**src/rtl/dual_port_ram_sync.sv**
```systemverilog
// Two-port synchronous RAM with registered reads, write-write collision flag and
// an optional post-reset clear sweep that locks out both ports while it runs.
module dual_port_ram_sync #(
    parameter int DATA_W         = 8,
    parameter int ADDR_W         = 6,
    parameter int RDW_MODE       = 0,
    parameter int CLEAR_ON_RESET = 1
) (
    input  logic              clk,
    input  logic              rst,
    input  logic [ADDR_W-1:0] addr_0,
    input  logic [DATA_W-1:0] din_0,
    input  logic              we_0,
    input  logic              re_0,
    output logic [DATA_W-1:0] dout_0,
    output logic              dout_valid_0,
    input  logic [ADDR_W-1:0] addr_1,
    input  logic [DATA_W-1:0] din_1,
    input  logic              we_1,
    input  logic              re_1,
    output logic [DATA_W-1:0] dout_1,
    output logic              dout_valid_1,
    output logic              collision,
    output logic              busy
);
    localparam int DEPTH = 2 ** ADDR_W;
    localparam logic [0:0] ST_CLEAR = 1'b0;
    localparam logic [0:0] ST_RUN   = 1'b1;
    localparam logic [ADDR_W-1:0] LAST_ADDR = ADDR_W'(DEPTH - 1);

    logic [0:0]        state;
    logic [ADDR_W-1:0] clr_addr;
    logic [DATA_W-1:0] mem [DEPTH];

    logic              run;
    logic              hit;
    logic              wr_0;
    logic              wr_1;
    logic              rd_0;
    logic              rd_1;
    logic [DATA_W-1:0] rd_data_0;
    logic [DATA_W-1:0] rd_data_1;

    assign run  = (state == ST_RUN);
    assign busy = (state == ST_CLEAR);

    // Requests are single-cycle strobes with no ready: a request is taken at an
    // edge only when rst=0 and busy=0, otherwise it is dropped without trace.
    always_comb begin
        hit  = run && !rst && we_0 && we_1 && (addr_0 == addr_1);
        wr_0 = run && !rst && we_0;
        wr_1 = run && !rst && we_1 && !hit;
        rd_0 = run && !rst && re_0 && !we_0;
        rd_1 = run && !rst && re_1 && !we_1;
    end

    // Cross-port read-during-write: RDW_MODE selects the stored word or the
    // word being written by the other port this edge.
    always_comb begin
        rd_data_0 = mem[addr_0];
        rd_data_1 = mem[addr_1];
        if (RDW_MODE != 0) begin
            if (wr_1 && (addr_1 == addr_0)) rd_data_0 = din_1;
            if (wr_0 && (addr_0 == addr_1)) rd_data_1 = din_0;
        end
    end

    always_ff @(posedge clk) begin
        if (rst) begin
            state        <= (CLEAR_ON_RESET != 0) ? ST_CLEAR : ST_RUN;
            clr_addr     <= '0;
            dout_0       <= '0;
            dout_1       <= '0;
            dout_valid_0 <= 1'b0;
            dout_valid_1 <= 1'b0;
            collision    <= 1'b0;
        end else begin
            collision    <= hit;
            dout_valid_0 <= rd_0;
            dout_valid_1 <= rd_1;
            dout_0       <= rd_0 ? rd_data_0 : '0;
            dout_1       <= rd_1 ? rd_data_1 : '0;
            if (state == ST_CLEAR) begin
                // Counter parks on the last address; the sweep ends instead of wrapping.
                if (clr_addr == LAST_ADDR) state <= ST_RUN;
                else clr_addr <= clr_addr + 1'b1;
            end
        end
    end

    always_ff @(posedge clk) begin
        if (!rst) begin
            if (state == ST_CLEAR) begin
                mem[clr_addr] <= '0;
            end else begin
                if (wr_0) mem[addr_0] <= din_0;
                if (wr_1) mem[addr_1] <= din_1;
            end
        end
    end
endmodule

```
**config.mk**
```make
export PLATFORM = asap7
export DESIGN_NAME = dual_port_ram_sync
export DESIGN_NICKNAME = d
export VERILOG_FILES = /design/src/rtl/dual_port_ram_sync.sv
export SDC_FILE = /design/constraint.sdc
export NUM_CORES = 1
export LEC_CHECK = 0
export BUFFER_PORTS_ARGS = -buffer_cell BUFx2_ASAP7_75t_R
export CAP_MARGIN = 20
export CORE_MARGIN = 1.5
export CORE_UTILIZATION = 40
export CORNER = BC
export DETAILED_ROUTE_END_ITERATION = 8
export PLACE_DENSITY = 0.68
export SYNTH_ARGS = -nofsm -noshare
export SYNTH_HDL_FRONTEND = slang
export SYNTH_SLANG_ARGS = --single-unit
```
**constraint.sdc**
```tcl
# times in ps, capacitances in fF
create_clock -name clk -period 340 [get_ports clk]
set_clock_uncertainty 5 [all_clocks]
set_input_delay 34 -clock clk [delete_from_list [all_inputs] [get_ports clk]]
set_output_delay 34 -clock clk [all_outputs]
set_load 2 [all_outputs]
```
==> impl_summary.md, run 1 <==
GRT
The residual overflow from global routing is 0. The first-pass GRT wire length is between 20000 and 30000 um. The via count of the first global-routing pass came to approximately 39k. The largest net degree at the start of global routing is 77. In the global route stage, overall resource usage came out at between 10% and 20%.

Die
The die covers 1550 um^2. For this configuration, the core starts out at a cell density of 40.3%. The die width is 39.4 um. In this run the core area contains about 130 standard-cell rows. The boundary pin count is between 50 and 60.

The die height is 39.4 um. The area of the core region is 1310 um^2.

Worst setup path
The worst setup path is captured at a flip-flop. The worst endpoint data arrival time is approximately 400 ps. The top fanout value on the critical path is 15. The kind of critical path is reg -> reg. The register-to-register path setup slack is 10 ps. The kind of launch point of the worst setup path is a flip-flop. The required time at the endpoint of the critical path is 411 ps.

Placement
The post-place instance area is 525 um^2. The final RePlAce weighted congestion is 0.707. The number of placed cells counting well taps is 4510. The quantity of I/O buffers inserted on ports is 53.

OpenSTA, run right after detailed placement, puts the worst setup slack at about 28 ps. Detailed placement ended at an HPWL of 13700 um.

Finish
For this run, the post-layout net count is 4264. The library cells used most frequently in the layout, excluding fill and tap cells, are 538 x DFFHQNx1, 489 x INVx1, 426 x AO21x1, 402 x AO32x1, 376 x NAND2x1. Leaving out fill and tap cells, the most frequent cell in the layout is DFFHQNx1.

The non-filler instance count after layout is 4590. The fraction of final layout cells sized beyond drive strength 1 is 26.7%. Measured on the finished design, the core utilization comes to between 40% and 50%. 0 antenna diodes ended up in the layout.

The multi-input combinational cell area is 316 um^2. Registers take between 150 and 200 um^2. The number of filler cells placed in the layout is about 6.4k.

The final instance area is 542 um^2. The growth of design area from synthesis to finish is 2.25%.

Power and ir drop
In this run switching power makes up between 20 and 30% of total power. The share of total power dissipated in combinational logic is 14.1%. The peak supply drop is 5.17 mV. Sequential cells account for 45.8% of the total power.

Dividing total power by cell area gives a power density of ~9900 nW/um^2. Per report_power, the clock group accounts for between 40% and 50% of the total. The cell-internal power is 3.86 mW.

Summed over all nets, the switching power comes to between 1 and 1.5 mW. Summed over all cells, the static leakage comes to roughly 380 nW. After layout, the design draws a total of 5.35 mW.

STA
Static timing analysis puts the maximum clock frequency at 3030 MHz. The count of endpoints failing hold in the final timing report came to 0. The max-slew violation count came to 0. Counting I/O delays and the setup requirement, the final critical path takes 330 ps. The smallest hold slack is slightly above 2 ps. Headroom to the max-slew limit came out at 41.3%. The setup violation total in the final timing report is 0.

Setup repair after global routing left no endpoint under its margin. The final critical path takes up 97.1% of the cycle. In the final timing run, aggregate negative setup slack is 0 ps.

Once routing completed, OpenROAD measured the worst setup slack at 9.72 ps. For the pin with the worst max-slew slack, the measured transition is 188 ps.

Clocking
The CTS tree is done. The largest buffer count on any clock path is 3. The sink count of the clock tree is 538. The cell sitting at the root of the clock tree is a BUFx8. The count of cells resized by post-cts repair is 0. The clock latency at the later pin of the worst-skew pair is 88 ps. CTS built an H-tree with a depth of 1. The TritonCTS buffer count is 30. The total setup buffers inserted after CTS is 0. Clock-pin slew was measured on the worst setup and hold paths at between 20 and 25 ps.

Drt
For this run, the detailed router's first-pass iteration total came to 6. After detailed routing, the total wire length is 20500 um. In the routed design, unresolved DRC markers number 0.

Dividing the detail-routed wire length by the instance count gives 4.46 um. The via count is 48.2k. The amount of wire on M4 after detailed routing is 4310 um. The detail route stage leaves a number of antenna-violating nets equal to 0.

The total length of routed M3 wires is 8940 um. The DRC violation total after the first TritonRoute iteration is 1909. In the routed layout, each cell is associated on average with a via count of ~10. The sum of routed wire segments on M2 is 5930 um.

Synthesis
In this run, distinct cell masters in the synthesized netlist total between 40 and 50. The number of warnings printed during yosys synthesis is 1. The count of mapped cells out of synthesis is 4421.

After synthesis the cells add up to 530 um^2. The number of register bits inferred by synthesis is 538. The mean post-synth cell area is 0.120 um^2. The synthesized net count is 4455. The proportion of synthesized chip area in sequential cells is 29.6%.

Worst hold path
The worst hold path belongs to the class in -> reg.

Run
Across the run, the number of max-cap violations was 0.

Outcome
The flow ran to the end, and the final reports show no timing, DRC or antenna violations.
-- final timing paths --
| kind | start | end | cells after the start |
|---|---|---|---|
| worst min-delay path | din_1[5] | mem[19][5] | 4 |
| worst max-delay path | run | mem[11][2] | 7 |
| worst min register to register | mem[57][3] | mem[57][3] | 1 |
| worst max register to register | run | mem[11][2] | 7 |
-- cell families (layout without fill, tap and decap cells) --
logic type             after synthesis  after routing  share of synthesized area, %
flip-flops                         538            538                          29.6
buffers and inverters              952            785                          10.7
AO/OA/AOI/OAI                     1541           1541                          35.8
AND/OR/NAND/NOR                   1382           1382                          23.7
XOR/XNOR                             8              8                         0.242
-- critical path, stage by stage (launching register included) --
cell	delay, ps
DFFHQNx1	47
BUFx3	24
OR2x2	23
OR3x1	22
AND4x1	61
AND5x1	64
NOR2x1	39
AO21x1	23
-- metal layers --
| metal | vias up | share of wire (%) | GRT usage [%] |
|---|---|---|---|
| M6 | 22 | 0.75 | 0.819 |
| M1 | 15700 | - | - |
| M5 | 92 | 5.1 | 4.48 |
| M2 | 25300 | 29 | 31.9 |
| M7 | - | 0.40 | 0.494 |
| M3 | 6228 | 44 | 27.5 |
| M4 | 840 | 21 | 8.16 |
-- layout make-up --
| cell class | instances | share of cell area, % |
|---|---|---|
| Clock inverter | 13 | 0.355 |
| Tap cell | 336 | 1.81 |
| Multi-Input combinational cell | 2931 | 58.4 |
| Clock buffer | 43 | 2.43 |
| Inverter | 492 | 3.98 |
| Sequential cell | 538 | 29.0 |
| Timing Repair Buffer | 237 | 4.04 |
-- sequential cells by signal (all words and copies together) (netlist names) --
| signal | cells |
|---|---|
| collision | 1 |
| dout_valid_1 | 1 |
| dout_valid_0 | 1 |
| mem | 512 |
| dout_0 | 8 |
| run | 1 |
| clr_addr | 6 |
| dout_1 | 8 |
-- cell usage after synthesis, drive strengths merged --
cell type	number	share of area, %
AOI211	2	0.066
OA211	285	6.3
OA222	4	0.13
AND2	204	3.4
XNOR2	8	0.24
AO221	54	1.5
DFFHQN	538	30
OAI21	5	0.11
NAND2	377	6.2
AND5	19	0.72
NOR2	253	4.2
OA221	1	0.044
OA22	3	0.083
AO21	428	7.1
AO22	27	0.67
OAI22	36	0.99
AO31	4	0.18
OA31	168	6.9
AO211	1	0.044
NOR3	1	0.030
AOI221	4	0.15
OR3	217	3.6
AOI22	15	0.41
AOI21	30	0.66
AO33	1	0.028
INV	492	4.1
AO32	402	8.9
AO222	13	0.43
AND3	125	2.1
OA33	4	0.11
OR2	61	1.0
NAND3	1	0.030
BUF	460	6.6
OR4	58	1.1
AND4	66	1.3
OA21	54	1.0
-- power groups by stage --
stage | clock network (mW) | registers, mW | logic (mW)
after global routing | 2.19 | 2.45 | 0.752
after global placement | 0 | 2.54 | 0.711
after detailed placement | 0 | 2.54 | 0.712
after floorplan | 0 | 2.53 | 0.557
final | 2.15 | 2.45 | 0.754
after CTS | 2.12 | 2.46 | 0.720
-- repair_timing --
action / in CTS / in global routing
hold buffers: 23 / 1
hold endpoints to repair: 64 / 3
endpoints found under the setup margin: 0 / 0
Note: power is estimated with default switching activity, not from simulation.
==> run 2, diff against run 1 <==
--- a/config.mk
+++ b/config.mk
@@ -7,7 +7,6 @@
 export LEC_CHECK = 0
 export BUFFER_PORTS_ARGS = -buffer_cell BUFx2_ASAP7_75t_R
 export CAP_MARGIN = 20
-export CORE_MARGIN = 1.5
 export CORE_UTILIZATION = 40
 export CORNER = BC
 export DETAILED_ROUTE_END_ITERATION = 8
==> constraint.sdc (replaced) <==
# times in ps, capacitances in fF
create_clock -name clk -period 340 [get_ports clk]
set_clock_uncertainty 5 [all_clocks]
set_input_delay 17 -clock clk [delete_from_list [all_inputs] [get_ports clk]]
set_output_delay 17 -clock clk [all_outputs]
set_load 2 [all_outputs]
==> impl_summary.md, run 2 (synthesized netlist as in run 1, its figures left out) <==
Finish
0 antenna diodes ended up in the layout. Leaving out fill and tap cells, the most frequent cells in the layout are 538 x DFFHQNx1, 489 x INVx1, 426 x AO21x1, 402 x AO32x1, 376 x NAND2x1. Leaving out fill and tap cells, the most frequent cell in the layout is DFFHQNx1. The finished layout holds 4623 standard cells, fillers aside. For this run, the post-layout net count is 4300.

The growth of design area from synthesis to finish is 2.49%. mem holds more flip-flops than any other register. The largest registers in the layout are mem x512, dout_0 x8, dout_1 x8. The register with the most flip-flops in the layout has 512 of them. The fraction of final layout cells sized beyond drive strength 1 is 27.2%.

Clocking
The TritonCTS buffer count is 30. The sink count of the clock tree is between 500 and 600. After clock tree synthesis, the repair step resized 0 gates. In this run the number of H-tree levels came out at 1.

Counting along the longest clock path gives a buffer depth of 3. TritonCTS built the clock tree. The clock latency at the later pin of the worst-skew pair is slightly below 90 ps. The post-CTS clock slew at the launch and capture registers of the worst setup and hold paths is 15 ps. The master cell of the clock root buffer is BUFx8. The total setup buffers inserted after CTS is 0.

Placement
The post-detailed-placement half-perimeter wirelength is about 14000 um. The worst slack after detailed placement is ~27 ps. The quantity of I/O buffers inserted on ports is 53. The final RePlAce weighted congestion is 0.693. The number of placed cells counting well taps is 4510.

Die
The row count is about 130. The die height is 38.4 um. The area of the core region is roughly 1300 um^2. Measured along the x axis, the die boundary spans 38.4 um.

The floorplan step defined a die boundary enclosing 1470 um^2. The effective utilization at floorplan is 40.3%. The boundary pin count is 54.

STA
The count of endpoints failing hold in the final timing report came to 0. The clock period could shrink to roughly 330 ps. Setup violations remaining at the end of the flow were counted as 0. The pin slew with the least headroom to its limit is slightly below 200 ps. In the finished design, the share of the clock period the worst path needs comes to 97.2%. Setup repair after global routing left no endpoint under its margin. The smallest setup slack after layout is 9.53 ps. Based on the critical path, the design can be clocked at up to 3030 MHz. The max-slew violation count was 0. The summed negative setup slack over all endpoints is 0 ps. In this run the tightest slew margin relative to its limit is between 30% and 40%.

Drt
The sum of routed wire length over all layers is ~21000 um. The via count is 48.7k. In the routed layout, each cell is associated on average with a via count of about 11. Dividing the detail-routed wire length by the instance count gives about 4.5 um.

The first TritonRoute pass finished after 5 iterations. The DRC violation total after the first TritonRoute iteration is 1919. The final routed DRC violation total is 0. The detail route stage leaves a number of antenna-violating nets equal to 0.

Power and ir drop
The power density of the placed cells is 9660 nW/um^2. The worst-case IR drop observed on VDD is between 6 and 7 mV. The static leakage is 379 nW.

Worst setup path
STA puts the critical path data required time at 404 ps. The worst setup path is launched from a flip-flop. The register-to-register path setup slack is 10 ps. The top fanout value on the critical path is 17. In this run the critical register-to-register path is launched from run. The critical path in this run is classified as reg -> reg. The endpoint of the worst register-to-register path is mem[57][3].

The critical path capture point type is a flip-flop. STA puts the critical path data arrival time at roughly 400 ps. The cell depth of the worst flop-to-flop path is 8.

Worst hold path
The worst hold path begins at din_0[1]. The worst hold path terminates at mem[36][1]. The tightest min-delay check is of the in -> reg type.

Along the worst hold path, the cell count comes to 4.

GRT
The via count of the first global-routing pass is 39.1k. The residual overflow from global routing is 0. Entering global routing, the biggest net connects 74 pins. The first-pass GRT wire length is 28000 um.

The overall fraction of global-route tracks in use is 16.0%.

Outcome
The flow ran to the end, and the final reports show no timing, DRC or antenna violations.

Run
The max capacitance violation total is 0.
[run 2: changes by cell type in the layout (fill, tap and decap cells not counted), sizes merged]
cell / previous run / this run
CKINVDC: 2 / 1
BUF: 280 / 320
INV: 503 / 497
[run 2: worst max-delay path by stage]
stage	slack, ps	from	cells past startpoint	end
2_1_floorplan	69	run	10	mem[48][6]
3_3_place_gp	33	rst	8	mem[28][3]
3_5_place_dp	27	run	8	mem[57][6]
4_1_cts	22	run	8	mem[57][4]
5_1_grt	8	run	8	mem[57][4]
6_report	10	run	8	mem[57][3]
[run 2: area by class of cell]
type / instances / area, um^2
clock buffer: 47 / 12.7
inverter: 492 / 21.6
timing repair buffer: 273 / 24.7
clock inverter: 6 / 0.831
tap: 336 / 9.80
sequential: 538 / 157
fill: 6419 / 772
multi-input combinational: 2931 / 316
[run 2: metal layers]
layer	GRT usage [%]	routed length, um	part of all wire, %
M2	35.1	6050	29
M3	29.4	8960	43
M7	0.733	114	0.55
M5	4.89	1080	5.2
M6	0.532	107	0.51
M4	8.89	4540	22
[run 2: repair_timing]
action,4_1_cts,5_1_grt
setup endpoints to repair,0,0
hold endpoints to repair,165,0
hold buffers,60,0
[run 2: where the power goes]
| group | internal, mW | switching, mW |
|---|---|---|
| clock network | 1.08 | 0.950 |
| logic | 0.293 | 0.474 |
| registers | 2.42 | 0.0305 |
| total | 3.79 | 1.45 |
[run 2: critical path, cell delays in order (launching register included)]
cell and delay, ps:
DFFHQNx1 45, BUFx3 24, OR2x2 22, OR3x1 24, AND2x2 48, BUFx6f 28, AND5x1 60, NOR2x1 35
AOI21x1 14
[run 2: metrics by stage]
| step | power [mW] | hold slack [ps] | util [%] | cell area [um^2] |
|---|---|---|---|---|
| 2_1_floorplan | 3.09 | 15.5 | - | 530 |
| 3_3_place_gp | 3.25 | 35.0 | 39.9 | 525 |
| 3_5_place_dp | 3.25 | 35.3 | 39.9 | 525 |
| 4_1_cts | 5.19 | 0.587 | 41.3 | 543 |
| 5_1_grt | 5.28 | 0.388 | 41.3 | 543 |
| 6_report | 5.25 | 4.13 | 41.3 | 543 |
==> run 3, diff against run 2 <==
--- a/config.mk
+++ b/config.mk
@@ -6,11 +6,13 @@
 export NUM_CORES = 1
 export LEC_CHECK = 0
 export BUFFER_PORTS_ARGS = -buffer_cell BUFx2_ASAP7_75t_R
-export CAP_MARGIN = 20
+export CAP_MARGIN = 30
+export CELL_PAD_IN_SITES_DETAIL_PLACEMENT = 0
+export CELL_PAD_IN_SITES_GLOBAL_PLACEMENT = 1
 export CORE_UTILIZATION = 40
 export CORNER = BC
 export DETAILED_ROUTE_END_ITERATION = 8
-export PLACE_DENSITY = 0.68
+export PLACE_DENSITY = 0.79
 export SYNTH_ARGS = -nofsm -noshare
 export SYNTH_HDL_FRONTEND = slang
 export SYNTH_SLANG_ARGS = --single-unit
==> impl_summary.md, run 3 (synthesized netlist as in run 1, its figures left out) <==
Outcome
The run finished with clean final reports.

Placement
Port buffering added 53 buffers. The final RePlAce weighted congestion is 0.675. The post-detailed-placement half-perimeter wirelength is 13700 um.

The worst slack after detailed placement is 27.7 ps.

Worst setup path
The required time at the endpoint of the critical path is about 410 ps. The worst setup path is captured at a flip-flop. Of all nets on the critical path, the largest fanout is 15. The worst endpoint data arrival time is 399 ps.

The kind of launch point of the worst setup path is a flip-flop. The critical path is of the reg -> reg type.

STA
The count of endpoints failing hold in the final timing report is 0. The maximum operating frequency is 3050 MHz. The post-route minimum period is 328 ps. For the pin with the worst max-slew slack, the measured transition is 202 ps. The setup violation total in the final timing report is 0. The share of the cycle needed by the critical path after routing is 96.4%.

The tightest slew margin relative to the limit is 36.8%. Setup repair after global routing left no endpoint under its margin. The max-slew violation count is 0. The summed negative setup slack over all endpoints is 0 ps. Across all setup checks in the final design, the least slack found is about 12 ps.

Drt
The final routed DRC violation total is 0. For this block, the via count after detailed routing is 48.0k. The routed wire length per instance is around 4.5 um. The post-route antenna net violation count is 0. The number of search-and-repair iterations in the first detailed-routing pass is 6.

After detailed routing, the number of vias per cell comes to a little over 10. Summed over all layers, the routed wires come to 20800 um. After the first detailed-routing iteration, the DRC count stood at 1538.

Clocking
The CTS tree is done. The clock latency at the later pin of the worst-skew pair is 88 ps. TritonCTS created 30 clock buffers. The total setup buffers inserted after CTS is 0.

Counting along the longest clock path gives a buffer depth of 3. The master cell of the clock root buffer is BUFx8. The tree built by TritonCTS fans out to 538 sinks. The deepest level of the CTS H-tree is 1. The post-CTS clock slew at the launch and capture registers of the worst setup and hold paths is 16 ps.

Power and ir drop
The peak supply drop is 6.66 mV. Dividing total power by cell area gives a power density of 9670 nW/um^2. For this design the static power due to leakage is 379 nW.

Finish
The flip-flop count of the largest register, all copies and words added is approximately 510. Registers take 157 um^2. The library cells used most frequently in the layout, excluding fill and tap cells, are 538 x DFFHQNx1, 489 x INVx1, 426 x AO21x1, 402 x AO32x1, 376 x NAND2x1. The final layout net count is 4292.

The count of antenna diodes in the layout is 0. The fraction of final layout cells sized beyond drive strength 1 is 27.1%. Cells fill 41.2% of the core in the end. The register with the most flip-flops in the final layout is mem. The growth of design area from synthesis to finish is 2.36%. The most common library cell in the layout ignoring fill and taps is DFFHQNx1. The layout has roughly 6.5k filler cells. The multi-input combinational cell area is 316 um^2. In the final layout, the registers with the most flip-flops are mem x512, dout_0 x8, dout_1 x8.

Die
The die height is between 30 and 40 um. The effective utilization at floorplan is ~40%. The die width is 38.4 um. The area of the core region is 1310 um^2. The row count is 134. The boundary pin count is 54. The floorplan step defined a die boundary enclosing ~1500 um^2.

GRT
The via count of the first global-routing pass is 38.3k. The residual overflow from global routing is 0. Across every metal layer, demand over resource in global routing totals 16.0%. Entering global routing, the biggest net connects 118 pins. The first global-routing pass estimated approximately 28000 um of wire.

Run
Across the run, the number of max-cap violations was 0.

Worst hold path
The tightest min-delay check is of the in -> reg type.
run 3: changes by cell type in the layout (fill, tap and decap cells not counted):
cell,change
BUFx3,-7
CKINVDCx12,-1
BUFx4f,-1
INVx3,+1
INVx6,+1
BUFx2,-4
BUFx6f,+3
INVx5,+1
run 3: layout make-up:
type	instances	area share (%)
tap	336	1.81
sequential	538	28.9
clock buffer	46	2.32
multi-input combinational	2931	58.4
clock inverter	8	0.137
timing repair buffer	265	4.47
inverter	492	3.98
run 3: what timing repair did:
| action | 4_1_cts | 5_1_grt |
|---|---|---|
| hold buffers | 56 | 0 |
| hold endpoints to repair | 136 | 0 |
| gates resized for setup | 0 | 0 |
run 3: layer usage:
layer | vias up | wire length (um) | GRT usage (%)
M7 | - | 21 | 0.135
M6 | 8 | 120 | 0.433
M5 | 80 | 1140 | 5.14
M4 | 876 | 4190 | 8.90
M3 | 5837 | 9210 | 30.1
M2 | 25500 | 6150 | 34.2
M1 | 15700 | - | -
run 3: final timing paths:
| path | start | slack (ps) | cells after the start | endpoint |
|---|---|---|---|---|
| hold / removal | din_0[5] | 6 | 5 | mem[1][5] |
| setup reg to reg | run | 12 | 7 | mem[11][5] |
| setup / recovery | run | 12 | 7 | mem[11][5] |
| hold reg to reg | mem[17][6] | 36 | 1 | mem[17][6] |
run 3: worst max-delay path: stages (launching register included):
cell	delay (ps)
DFFHQNx1	45
NOR2x2	25
BUFx3	28
AO21x1	24
AND4x1	62
AND5x1	61
NOR2x1	34
AO21x1	22
run 3: stage by stage:
stage                     std cells  hold slack [ps]  power [mW]  instance area, um^2
after floorplan                4421             15.5        3.09                  530
after global placement         4506             35.4        3.26                  525
after detailed placement       4506             35.5        3.26                  525
after CTS                      4616           0.0534        5.18                  542
after global routing           4616             1.24        5.28                  542
final                          4616             5.60        5.24                  542
run 3: report_power, final:
part	switching [mW]	internal, mW
sequential	0.0308	2.42
clock	0.947	1.07
combinational	0.476	0.293
total	1.45	3.79
